**src/rtl/neuron_accumulator.sv**
```systemverilog
// Serial per-lane accumulator: sums NP beats of NC signed products into one
// output beat of NC sign-extended sums, overlapping the next frame with the held result.
module neuron_accumulator #(
    parameter int NP = 4,
    parameter int NC = 4,
    parameter int WF = 4,
    localparam int WA = $clog2(NP) + 1 + WF
) (
    input  logic             iCLK,
    input  logic             iRST,
    input  logic             iValid_AM_Prod,
    output logic             oReady_AM_Prod,
    input  logic [NC*WF-1:0] iData_AM_Prod,
    output logic             oValid_BM_Accum0,
    input  logic             iReady_BM_Accum0,
    output logic [NC*WA-1:0] oData_BM_Accum0
);

    localparam int CW = $clog2(NP);

    typedef enum logic {
        EMPTY = 1'b0,
        FULL  = 1'b1
    } outState_t;

    outState_t     state_reg;
    outState_t     state_next;
    logic [CW-1:0] r_cnt;
    logic          lastBeat;
    logic          beatAccept;
    logic          lastAccept;
    logic          drain;

    assign lastBeat         = (r_cnt == CW'(NP - 1));
    assign oValid_BM_Accum0 = (state_reg == FULL);
    // Only the closing beat can collide with a held, undrained result.
    assign oReady_AM_Prod   = !(lastBeat && oValid_BM_Accum0 && !iReady_BM_Accum0);
    assign beatAccept       = iValid_AM_Prod && oReady_AM_Prod;
    assign lastAccept       = beatAccept && lastBeat;
    assign drain            = oValid_BM_Accum0 && iReady_BM_Accum0;

    always_comb begin
        state_next = state_reg;
        case (state_reg)
            EMPTY:   if (lastAccept) state_next = FULL;
            FULL:    if (drain && !lastAccept) state_next = EMPTY;
            default: state_next = EMPTY;
        endcase
    end

    always_ff @(posedge iCLK or posedge iRST) begin
        if (iRST) begin
            state_reg <= EMPTY;
        end else begin
            state_reg <= state_next;
        end
    end

    always_ff @(posedge iCLK or posedge iRST) begin
        if (iRST) begin
            r_cnt <= '0;
        end else if (beatAccept) begin
            r_cnt <= lastBeat ? '0 : r_cnt + CW'(1);
        end
    end

    for (genvar gi = 0; gi < NC; gi++) begin : gLane
        logic signed [WF-1:0] prod;
        logic signed [WA-1:0] prodExt;
        logic signed [WA-1:0] laneSum;
        logic signed [WA-1:0] r_acc;
        logic        [WA-1:0] sumReg;

        assign prod    = iData_AM_Prod[gi*WF +: WF];
        assign prodExt = {{(WA - WF){prod[WF-1]}}, prod};
        // Beat 0 starts a fresh frame directly, so no clear cycle is needed.
        assign laneSum = ((r_cnt == '0) ? '0 : r_acc) + prodExt;

        always_ff @(posedge iCLK or posedge iRST) begin
            if (iRST) begin
                r_acc  <= '0;
                sumReg <= '0;
            end else if (beatAccept) begin
                r_acc <= laneSum;
                if (lastBeat) begin
                    sumReg <= laneSum;
                end
            end
        end

        assign oData_BM_Accum0[gi*WA +: WA] = sumReg;
    end

endmodule

```
**config.mk**
```make
export PLATFORM = ihp-sg13g2
export DESIGN_NAME = neuron_accumulator
export DESIGN_NICKNAME = d
export VERILOG_FILES = /design/src/rtl/neuron_accumulator.sv
export SDC_FILE = /design/constraint.sdc
export NUM_CORES = 1
export LEC_CHECK = 0
export ABC_AREA = 0
export BUFFER_PORTS_ARGS = -buffer_cell sg13g2_buf_4
export CORE_ASPECT_RATIO = 0.8
export CORE_MARGIN = 20
export CORE_UTILIZATION = 48
export CTS_CLUSTER_SIZE = 8
export DETAILED_ROUTE_END_ITERATION = 7
export GPL_TIMING_DRIVEN = 0
export PLACE_DENSITY = 0.73
export SLEW_MARGIN = 20
export SYNTH_ARGS = -nofsm -noshare
export SYNTH_HDL_FRONTEND = slang
export SYNTH_SLANG_ARGS = --single-unit
```
**constraint.sdc**
```tcl
create_clock -name iCLK -period 1.7 [get_ports iCLK]
set_clock_uncertainty 0.1 [all_clocks]
set_input_delay 0.17 -clock iCLK [delete_from_list [all_inputs] [get_ports iCLK]]
set_output_delay 0.17 -clock iCLK [all_outputs]
set_load 0.05 [all_outputs]
```
**ihp-sg13g2_excerpts/config.mk**
```make
# From ihp-sg13g2/config.mk (excerpt)
# A value set with ?= is a default, which the design's own settings replace.
export DONT_USE_CELLS += \
sg13g2_lgcp_1 \
sg13g2_sighold \
sg13g2_slgcp_1 \
sg13g2_dfrbp_2
export CORE_MARGIN ?= 17.5
export PLACE_DENSITY ?= 0.65
export MIN_ROUTING_LAYER    ?= Metal2
export MAX_ROUTING_LAYER    ?= Metal5
```
**ihp-sg13g2_excerpts/tech.lef**
```lef
# From ihp-sg13g2/lef/sg13g2_tech.lef (excerpt)
LAYER Metal1
  TYPE ROUTING ;
  DIRECTION HORIZONTAL ;
  PITCH 0.42 ;
  WIDTH 0.16 ;
END Metal1
LAYER Metal2
  TYPE ROUTING ;
  DIRECTION VERTICAL ;
  PITCH 0.48 ;
  WIDTH 0.20 ;
END Metal2
LAYER Metal3
  TYPE ROUTING ;
  DIRECTION HORIZONTAL ;
  PITCH 0.42 ;
  WIDTH 0.20 ;
END Metal3
LAYER Metal4
  TYPE ROUTING ;
  DIRECTION VERTICAL ;
  PITCH 0.48 ;
  WIDTH 0.20 ;
END Metal4
LAYER Metal5
  TYPE ROUTING ;
  DIRECTION HORIZONTAL ;
  PITCH 0.42 ;
  WIDTH 0.20 ;
END Metal5
# From ihp-sg13g2/lef/sg13g2_stdcell.lef (excerpt)
SITE CoreSite
  CLASS CORE ;
  SIZE 0.48 BY 3.78 ;
END CoreSite
```
**ihp-sg13g2_excerpts/setRC.tcl**
```tcl
# From ihp-sg13g2/setRC.tcl (excerpt)
# kohm/um and pF/um, for estimates until the routed wires are extracted.
set_layer_rc -layer Metal2 -resistance 2.53519E-03 -capacitance 1.69121E-04
set_layer_rc -layer Metal3 -resistance 1.54329E-03 -capacitance 1.82832E-04
set_layer_rc -layer Metal4 -resistance 6.31424E-04 -capacitance 1.66454E-04
set_layer_rc -layer Metal5 -resistance 6.84051E-04 -capacitance 8.57431E-05
set_wire_rc -signal -resistance 2.07259E-03 -capacitance 1.73072E-04
set_wire_rc -clock -resistance 2.48603E-03 -capacitance 1.44812E-04
```
**ihp-sg13g2_excerpts/cells.lib**
```liberty
/* Parts of the Liberty data used for synthesis and timing (excerpt, values as in the source).
   Cells: for some kinds of gate, the type with the most total area after synthesis. It also covers
   part of the worst setup path after layout. Some of that path's arcs have their delay table, in
   full. The other tables are samples, cut to their first index points. Everything else is left out.
   */
/* ihp-sg13g2/lib/sg13g2_stdcell_typ_1p20V_25C.lib */
library (sg13g2_stdcell_typ_1p20V_25C) {
  delay_model : table_lookup;
  capacitive_load_unit (1,pf);
  leakage_power_unit : "1pW";
  time_unit : "1ns";
  voltage_unit : "1V";
  nom_temperature : 25;
  nom_voltage : 1.2;
  operating_conditions (sg13g2_stdcell_typ_1p20V_25C) {
    process : 1;
    temperature : 25;
    voltage : 1.2;
  }
  power_lut_template (POWER_7x7ds1) {
    variable_1 : input_transition_time;
    variable_2 : total_output_net_capacitance;
  }
  lu_table_template (TIMING_DELAY_7x7ds1) {
    variable_1 : input_net_transition;
    variable_2 : total_output_net_capacitance;
  }
  power_lut_template (passive_POWER_7x1ds1) {
    variable_1 : input_transition_time;
  }
  cell (sg13g2_buf_1) {
    area : 7.2576;
    pin (X) {
      direction : "output";
      function : "A";
      timing () {
        related_pin : "A";
        timing_sense : positive_unate;
        timing_type : combinational;
        cell_rise (TIMING_DELAY_7x7ds1) {
          index_1 ("0.0186, 0.0966, 0.174, 0.3294, 0.6408, 1.263, 2.5074");
          index_2 ("0.001, 0.0234, 0.039, 0.0648, 0.108, 0.18, 0.3");
          values ( \
            "0.0497009, 0.115315, 0.158891, 0.230819, 0.350969, 0.551218, 0.884669", \
            "0.0829743, 0.149228, 0.192875, 0.26469, 0.385024, 0.585176, 0.91895", \
            "0.103788, 0.170779, 0.214343, 0.286279, 0.406452, 0.606907, 0.940268", \
            "0.132908, 0.202704, 0.246186, 0.317797, 0.437829, 0.63809, 0.971759", \
            "0.172056, 0.249008, 0.292117, 0.363637, 0.483223, 0.683356, 1.01661", \
            "0.224761, 0.315172, 0.358203, 0.429152, 0.5489, 0.747993, 1.08054", \
            "0.295565, 0.406667, 0.45348, 0.525325, 0.64542, 0.845755, 1.1786" \
          );
        }
      }
    }
    pin (A) {
      direction : "input";
      capacitance : 0.00226339;
      rise_capacitance : 0.00229273;
      fall_capacitance : 0.00223405;
    }
  }
  cell (sg13g2_dfrbpq_1) {
    area : 48.9888;
    cell_leakage_power : 510.516;
    pin (Q) {
      direction : "output";
      function : "IQ";
      timing () {
        related_pin : "CLK";
        timing_sense : non_unate;
        timing_type : rising_edge;
        cell_rise (TIMING_DELAY_7x7ds1) {
          index_1 ("0.0186, 0.0966, 0.174, 0.3294, 0.6408, 1.263, 2.5074");
          index_2 ("0.001, 0.0234, 0.039, 0.0648, 0.108, 0.18, 0.3");
          values ( \
            "0.156312, 0.221556, 0.264872, 0.336742, 0.456284, 0.655461, 0.98727", \
            "0.193883, 0.259702, 0.303134, 0.374646, 0.494267, 0.693571, 1.02603", \
            "0.219552, 0.28525, 0.328671, 0.400172, 0.519756, 0.718981, 1.05283", \
            "0.258003, 0.323679, 0.367198, 0.438686, 0.558207, 0.75734, 1.0894", \
            "0.313349, 0.378983, 0.422406, 0.494019, 0.613563, 0.812697, 1.14462", \
            "0.389671, 0.455303, 0.498808, 0.570266, 0.689911, 0.889149, 1.22102", \
            "0.492522, 0.55849, 0.601935, 0.673454, 0.793027, 0.992345, 1.32417" \
          );
        }
      }
    }
    pin (CLK) {
      direction : "input";
      capacitance : 0.00276968;
      rise_capacitance : 0.00296935;
      fall_capacitance : 0.00253673;
      internal_power () {
        rise_power (passive_POWER_7x1ds1) {
          index_1 ("0.0186, 0.0966");
          values ( \
            "0.0110468, 0.0106605" \
          );
        }
      }
    }
    pin (D) {
      direction : "input";
      capacitance : 0.00141962;
      rise_capacitance : 0.00140953;
      fall_capacitance : 0.00142972;
    }
    pin (RESET_B) {
      direction : "input";
      capacitance : 0.00508666;
      rise_capacitance : 0.00509659;
      fall_capacitance : 0.00507838;
    }
    ff (IQ,IQN) {
      clear : "RESET_B'";
      clocked_on : "CLK";
      next_state : "D";
    }
  }
  cell (sg13g2_nand2_1) {
    area : 7.2576;
    cell_leakage_power : 81.2456;
    pin (Y) {
      direction : "output";
      function : "!(A*B)";
    }
    pin (A) {
      direction : "input";
      capacitance : 0.00288593;
      rise_capacitance : 0.00292764;
      fall_capacitance : 0.00284422;
    }
    pin (B) {
      direction : "input";
      capacitance : 0.00297812;
      rise_capacitance : 0.00309603;
      fall_capacitance : 0.0028602;
    }
  }
  cell (sg13g2_nor2_1) {
    area : 7.2576;
    cell_leakage_power : 82.9235;
    pin (Y) {
      direction : "output";
      function : "!(A+B)";
    }
    pin (A) {
      direction : "input";
      capacitance : 0.00304068;
      rise_capacitance : 0.00301218;
      fall_capacitance : 0.00306918;
    }
    pin (B) {
      direction : "input";
      capacitance : 0.00291906;
      rise_capacitance : 0.00299277;
      fall_capacitance : 0.00284534;
    }
  }
  cell (sg13g2_o21ai_1) {
    area : 9.072;
    cell_leakage_power : 126.64;
    pin (Y) {
      direction : "output";
      function : "!((A1+A2)*B1)";
      internal_power () {
        related_pin : "B1";
        rise_power (POWER_7x7ds1) {
          index_1 ("0.0186, 0.0966");
          index_2 ("0.001, 0.0234, 0.039");
          values ( \
            "0.00172614, 0.00224959, 0.00224182", \
            "0.00156982, 0.00200902, 0.00204874" \
          );
        }
      }
    }
    pin (A1) {
      direction : "input";
      capacitance : 0.00337155;
      rise_capacitance : 0.00346418;
      fall_capacitance : 0.00327892;
    }
    pin (A2) {
      direction : "input";
      capacitance : 0.0033406;
      rise_capacitance : 0.00352754;
      fall_capacitance : 0.00315366;
    }
    pin (B1) {
      direction : "input";
      capacitance : 0.00320963;
      rise_capacitance : 0.00329962;
      fall_capacitance : 0.00311964;
    }
  }
  cell (sg13g2_or2_1) {
    area : 9.072;
    pin (X) {
      direction : "output";
      function : "(A+B)";
      timing () {
        related_pin : "A";
        timing_sense : positive_unate;
        timing_type : combinational;
        cell_rise (TIMING_DELAY_7x7ds1) {
          index_1 ("0.0186, 0.0966, 0.174, 0.3294, 0.6408, 1.263, 2.5074");
          index_2 ("0.001, 0.0234, 0.039, 0.0648, 0.108, 0.18, 0.3");
          values ( \
            "0.0563667, 0.122341, 0.165774, 0.237463, 0.357008, 0.555979, 0.887581", \
            "0.0935304, 0.160028, 0.203514, 0.275138, 0.394738, 0.594669, 0.925671", \
            "0.117497, 0.184864, 0.228309, 0.299867, 0.419418, 0.618627, 0.95038", \
            "0.152188, 0.221451, 0.264793, 0.336617, 0.45612, 0.655116, 0.987167", \
            "0.198737, 0.275622, 0.318411, 0.389313, 0.508599, 0.707384, 1.03908", \
            "0.261431, 0.350174, 0.393657, 0.464476, 0.583084, 0.781821, 1.1128", \
            "0.339497, 0.449747, 0.495955, 0.566761, 0.686559, 0.884863, 1.21571" \
          );
        }
      }
    }
    pin (A) {
      direction : "input";
      capacitance : 0.00246875;
      rise_capacitance : 0.0024593;
      fall_capacitance : 0.00247819;
    }
    pin (B) {
      direction : "input";
      capacitance : 0.00229712;
      rise_capacitance : 0.00234896;
      fall_capacitance : 0.00224527;
    }
  }
}
```
; ---- Use of the excerpt's cells after synthesis
[synth_cells_by_type]
columns = lib_cell, n, total_area_um2
row1 = dfrbpq_1, 59, 2890.3
row2 = o21ai_1, 75, 680.4
row3 = nand2_1, 79, 573.4
row4 = nor2_1, 50, 362.9
row5 = buf_1, 28, 203.2
row6 = or2_1, 8, 72.6
row7 = other types (28), 282, 3272.6
row8 = all cells, 581, 8055.3

; ---- Cell delays on the worst setup path of the routed design
; Extracted parasitics: loads include the wires, and delays are computed at the effective capacitance, not at the whole load.
[layout_path_start]
path_kind = flip-flop to flip-flop
launch_clock_arrival_ns = 0.2900
[layout_arcs]
columns = lib_cell, arc, edges, input_wire_delay_ns, in_slew_ns, fanout, load_pF, cell_delay_ns, t_out_ns
row1 = dfrbpq_1, CLK to Q, rise to rise, 0.0000, 0.0260, 1, 0.0055, 0.1731, 0.4631
row2 = buf_4, A to X, rise to rise, 0.0000, 0.0334, 8, 0.0339, 0.1056, 0.5687
row3 = or2_1, A to X, rise to rise, 0.0003, 0.0491, 1, 0.0041, 0.0800, 0.6489
row4 = buf_2, A to X, rise to rise, 0.0000, 0.0297, 3, 0.0166, 0.0853, 0.7343
row5 = buf_4, A to X, rise to rise, 0.0002, 0.0442, 8, 0.0670, 0.1375, 0.8720
row6 = buf_2, A to X, rise to rise, 0.0020, 0.0815, 3, 0.0142, 0.1067, 0.9807
row7 = buf_2, A to X, rise to rise, 0.0001, 0.0414, 8, 0.0553, 0.1490, 1.1297
row8 = buf_1, A to X, rise to rise, 0.0004, 0.1192, 3, 0.0168, 0.1358, 1.2659
row9 = buf_2, A to X, rise to rise, 0.0002, 0.0774, 8, 0.0626, 0.1765, 1.4425
row10 = nand4_1, B to Y, rise to fall, 0.0019, 0.1339, 1, 0.0040, 0.1316, 1.5760
row11 = nand3_1, A to Y, fall to rise, 0.0000, 0.0982, 1, 0.0023, 0.0542, 1.6302
[layout_path_end]
arrival_time_ns = 1.6302
required_ns = 1.7578
slack_ns = 0.1275

==> reports/metrics.cfg <==
[yosys]
syn_inst=581
synth_compound_area_share_pct=17.4
synth_nets=601
synth_mux_area_share_pct=4.30
netlist-cell-type-count=34
yosys.area_share.simple_pct=26.1
ys_seq_area_share_pct=35.9
synth_xor_area_share_pct=6.13
synth_comb_area_leader=simple AND/OR/NAND/NOR gates
yosys_warnings=1
postSynthAreaPerCell_um2=13.9
ys_ff_latch=59
syn_area_um2=8060

[status]
violations=max-fanout violations
status=finished with violations

[floorplan]
initial_utilization_pct=50.9
die_w_um=185
io_pins=50
tap_cells=0
rows=29
die_area_um2=28800
core_area_um2=15800
die_h_um=156

[sta]
max_freq_mhz=636
period_share_pct=92.5
fanout_violations=1
drv_slew=0
finalHoldViolCount=0
min_period_ns=1.57
setup_viol_count_final=0
worst_pin_slew_ns=0.283
slew_headroom_pct=88.7

[cts]
htreeDepth=4
clock_path_buffers=2
numCtsBuffers=17
clkLatencyLatePin_ns=0.30
path_clk_slew_ns=0.03
cts-root-buf=buf_8
clkSinkCount=59
cts_tree=built

[worst_setup_path]
path_cells=buf_4, or2_1, buf_2, buf_4, buf_2, buf_2, buf_1, buf_2, nand4_1, nand3_1
critPathLaunch=r_cnt[0]$_DFFE_PP0P_
cp_common_cell=buf_2
reg2reg_from=r_cnt[0]$_DFFE_PP0P_
start_kind=flop
worstPathRequired_ns=1.76
cp-end-kind=flop
critPathMaxStageDelay_ns=0.18
crit_family=buffers and inverters
cpMaxStageDelayCell=buf_2
critical_path_class=reg -> reg
critPathArrivalTime_ns=1.63
critPathBufInv=7
critPathMaxFanout=8

[finish]
regArea_um2=2890
finalNetCount=709
drive_gt1_share_pct=15.3
fin_area_um2=9860
syn_to_final_growth_pct=22.4
fin_util_pct=62.2
num-fill-cells=814
multi_input_area_um2=4350
diodes=0

[detailed_routing]
wire_per_inst_um=27.3
drtPass1Iterations=5
routed_via_density=6.58
routed_wl_um=18900
num_vias=4554
drc=0
initialDrtViolationCount=343
postRouteAntennaNets=0

[place]
placed_area_um2=8910
gp_congestion=0.503
portBuffers=36
dp_hpwl_um=14400

[worst_hold_path]
min_path_type=in -> reg
hold_start=iReady_BM_Accum0

[global_route]
grt_max_degree=17
grt_pass1_wl_um=29200
grt.overflow.total=0
grt_pass1_vias=4412
antenna_found_initial=0
grt_usage_pct=8.91

[flow_run]
maxCapViolations=0

[power_and_ir_drop]
ir_drop_uv=7320
p_leak_nw=453
p_per_area_nw_per_um2=890

-- layout make-up --
class                      instances  area share, %
multi-input combinational        443           44.2
sequential                        59           29.3
timing repair buffer              89           10.3
clock buffer                      17           7.60
buffer                            60           7.23
inverter                          19           1.10
clock inverter                     5          0.276
-- routing by layer --
metal	GRT usage, %	vias to the layer above	wire (µm)
Metal1	-	2256	-
Metal5	0	-	63
Metal4	0.285	6	1170
Metal2	21.5	2088	9100
Metal3	14.6	204	8590
-- worst register-to-register path: stages, from the launching register on --
cell	delay [ns]
dfrbpq_1	0.17
buf_4	0.11
or2_1	0.08
buf_2	0.09
buf_4	0.14
buf_2	0.11
buf_2	0.15
buf_1	0.14
buf_2	0.18
nand4_1	0.13
nand3_1	0.05
-- metrics by stage --
| step | hold slack [ns] | total power, mW | setup slack (ns) | std cells | TNS (ns) |
|---|---|---|---|---|---|
| global route | 0.0195 | 9.23 | -0.000199 | 692 | -0.000199 |
| detailed placement | 0.179 | 6.71 | -0.394 | 662 | -5.93 |
| floorplan | 0.177 | 5.65 | 0.187 | 581 | 0 |
| finish | 0.0226 | 8.77 | 0.128 | 692 | 0 |
| global placement | 0.174 | 6.50 | -0.345 | 617 | -19.12 |
| CTS | 0.00947 | 8.75 | 0.0342 | 689 | 0 |
-- synth_stat cells --
| cell | instances | area (µm²) |
|---|---|---|
| a21o_1 | 11 | 140 |
| a21oi_1 | 37 | 336 |
| a221oi_1 | 5 | 72.6 |
| a22oi_1 | 16 | 174 |
| and2_1 | 13 | 118 |
| and3_1 | 5 | 63.5 |
| and4_1 | 1 | 14.5 |
| buf_1 | 28 | 203 |
| buf_16 | 1 | 45.4 |
| buf_2 | 14 | 127 |
| buf_4 | 7 | 102 |
| buf_8 | 10 | 236 |
| dfrbpq_1 | 59 | 2890 |
| inv_1 | 18 | 98.0 |
| inv_4 | 1 | 10.9 |
| mux2_1 | 18 | 327 |
| mux2_2 | 1 | 20.0 |
| nand2_1 | 79 | 573 |
| nand2_2 | 1 | 10.9 |
| nand2b_1 | 7 | 63.5 |
| nand3_1 | 29 | 263 |
| nand3b_1 | 4 | 50.8 |
| nand4_1 | 13 | 142 |
| nor2_1 | 50 | 363 |
| nor2_2 | 2 | 21.8 |
| nor2b_1 | 4 | 36.3 |
| nor3_1 | 15 | 136 |
| nor4_1 | 11 | 120 |
| o21ai_1 | 75 | 680 |
| or2_1 | 8 | 72.6 |
| or3_1 | 3 | 38.1 |
| or4_1 | 1 | 14.5 |
| xnor2_1 | 18 | 261 |
| xor2_1 | 16 | 232 |
-- path summary, 6_finish.rpt --
| check | end | cells after the start | slack (ns) |
|---|---|---|---|
| worst max-delay path | gLane[0].sumReg[6]$_DFFE_PP0P_ | 10 | 0.13 |
| worst min-delay path | oValid_BM_Accum0$_DFF_PP0_ | 3 | 0.02 |
| worst max register to register | gLane[0].sumReg[6]$_DFFE_PP0P_ | 10 | 0.13 |
| worst min register to register | gLane[3].sumReg[2]$_DFFE_PP0P_ | 2 | 0.18 |
| max in group asynchronous | gLane[3].sumReg[6]$_DFFE_PP0P_ | 6 | 0.55 |
| min in group asynchronous | gLane[2].sumReg[5]$_DFFE_PP0P_ | 4 | 0.35 |
-- report_power, final --
part,switching [mW],internal [mW],total (mW)
sequential,0.263,2.76,3.03
combinational,2.23,1.55,3.78
clock,0.547,1.41,1.96
total,3.04,5.73,8.77
-- kinds of logic after synthesis --
| kind of cell | after synthesis |
|---|---|
| xor+xnor | 34 |
| mux | 19 |
| compound gates | 144 |
| flops | 59 |
| simple gates | 246 |
| buf+inv | 79 |
-- timing repair --
item / 4_1_cts / 5_1_grt
pin swaps: 0 / 2
hold buffers: 5 / 0
setup buffers: 0 / 3
hold endpoints to repair: 7 / 0
endpoints found under the setup margin: 35 / 21
gates resized for setup: 14 / 9
-- state kept, by name (all words and copies together) (netlist names) --
name,count
gLane.r_acc,28
gLane.sumReg,28
r_cnt,2
oValid_BM_Accum0,1
-- cells in the final DEF (no fill, tap or decap), types with 3 or more instances in the layout --
master,instances
a21o_1,11
buf_2,21
buf_1,62
buf_8,11
and2_1,13
nand3_1,29
nor2_1,49
or3_1,3
a21oi_1,37
nor2b_1,4
a22oi_1,16
or2_1,8
nand2_1,79
buf_4,50
inv_1,23
nand2b_1,6
and3_1,5
dlygate4sd3_1,5
nor3_1,15
a221oi_1,5
nand4_1,13
o21ai_1,75
nor2_2,3
buf_16,17
xor2_1,16
nand3b_1,4
xnor2_1,18
dfrbpq_1,59
mux2_1,18
nor4_1,11
Power figures use the tool's default switching activity.
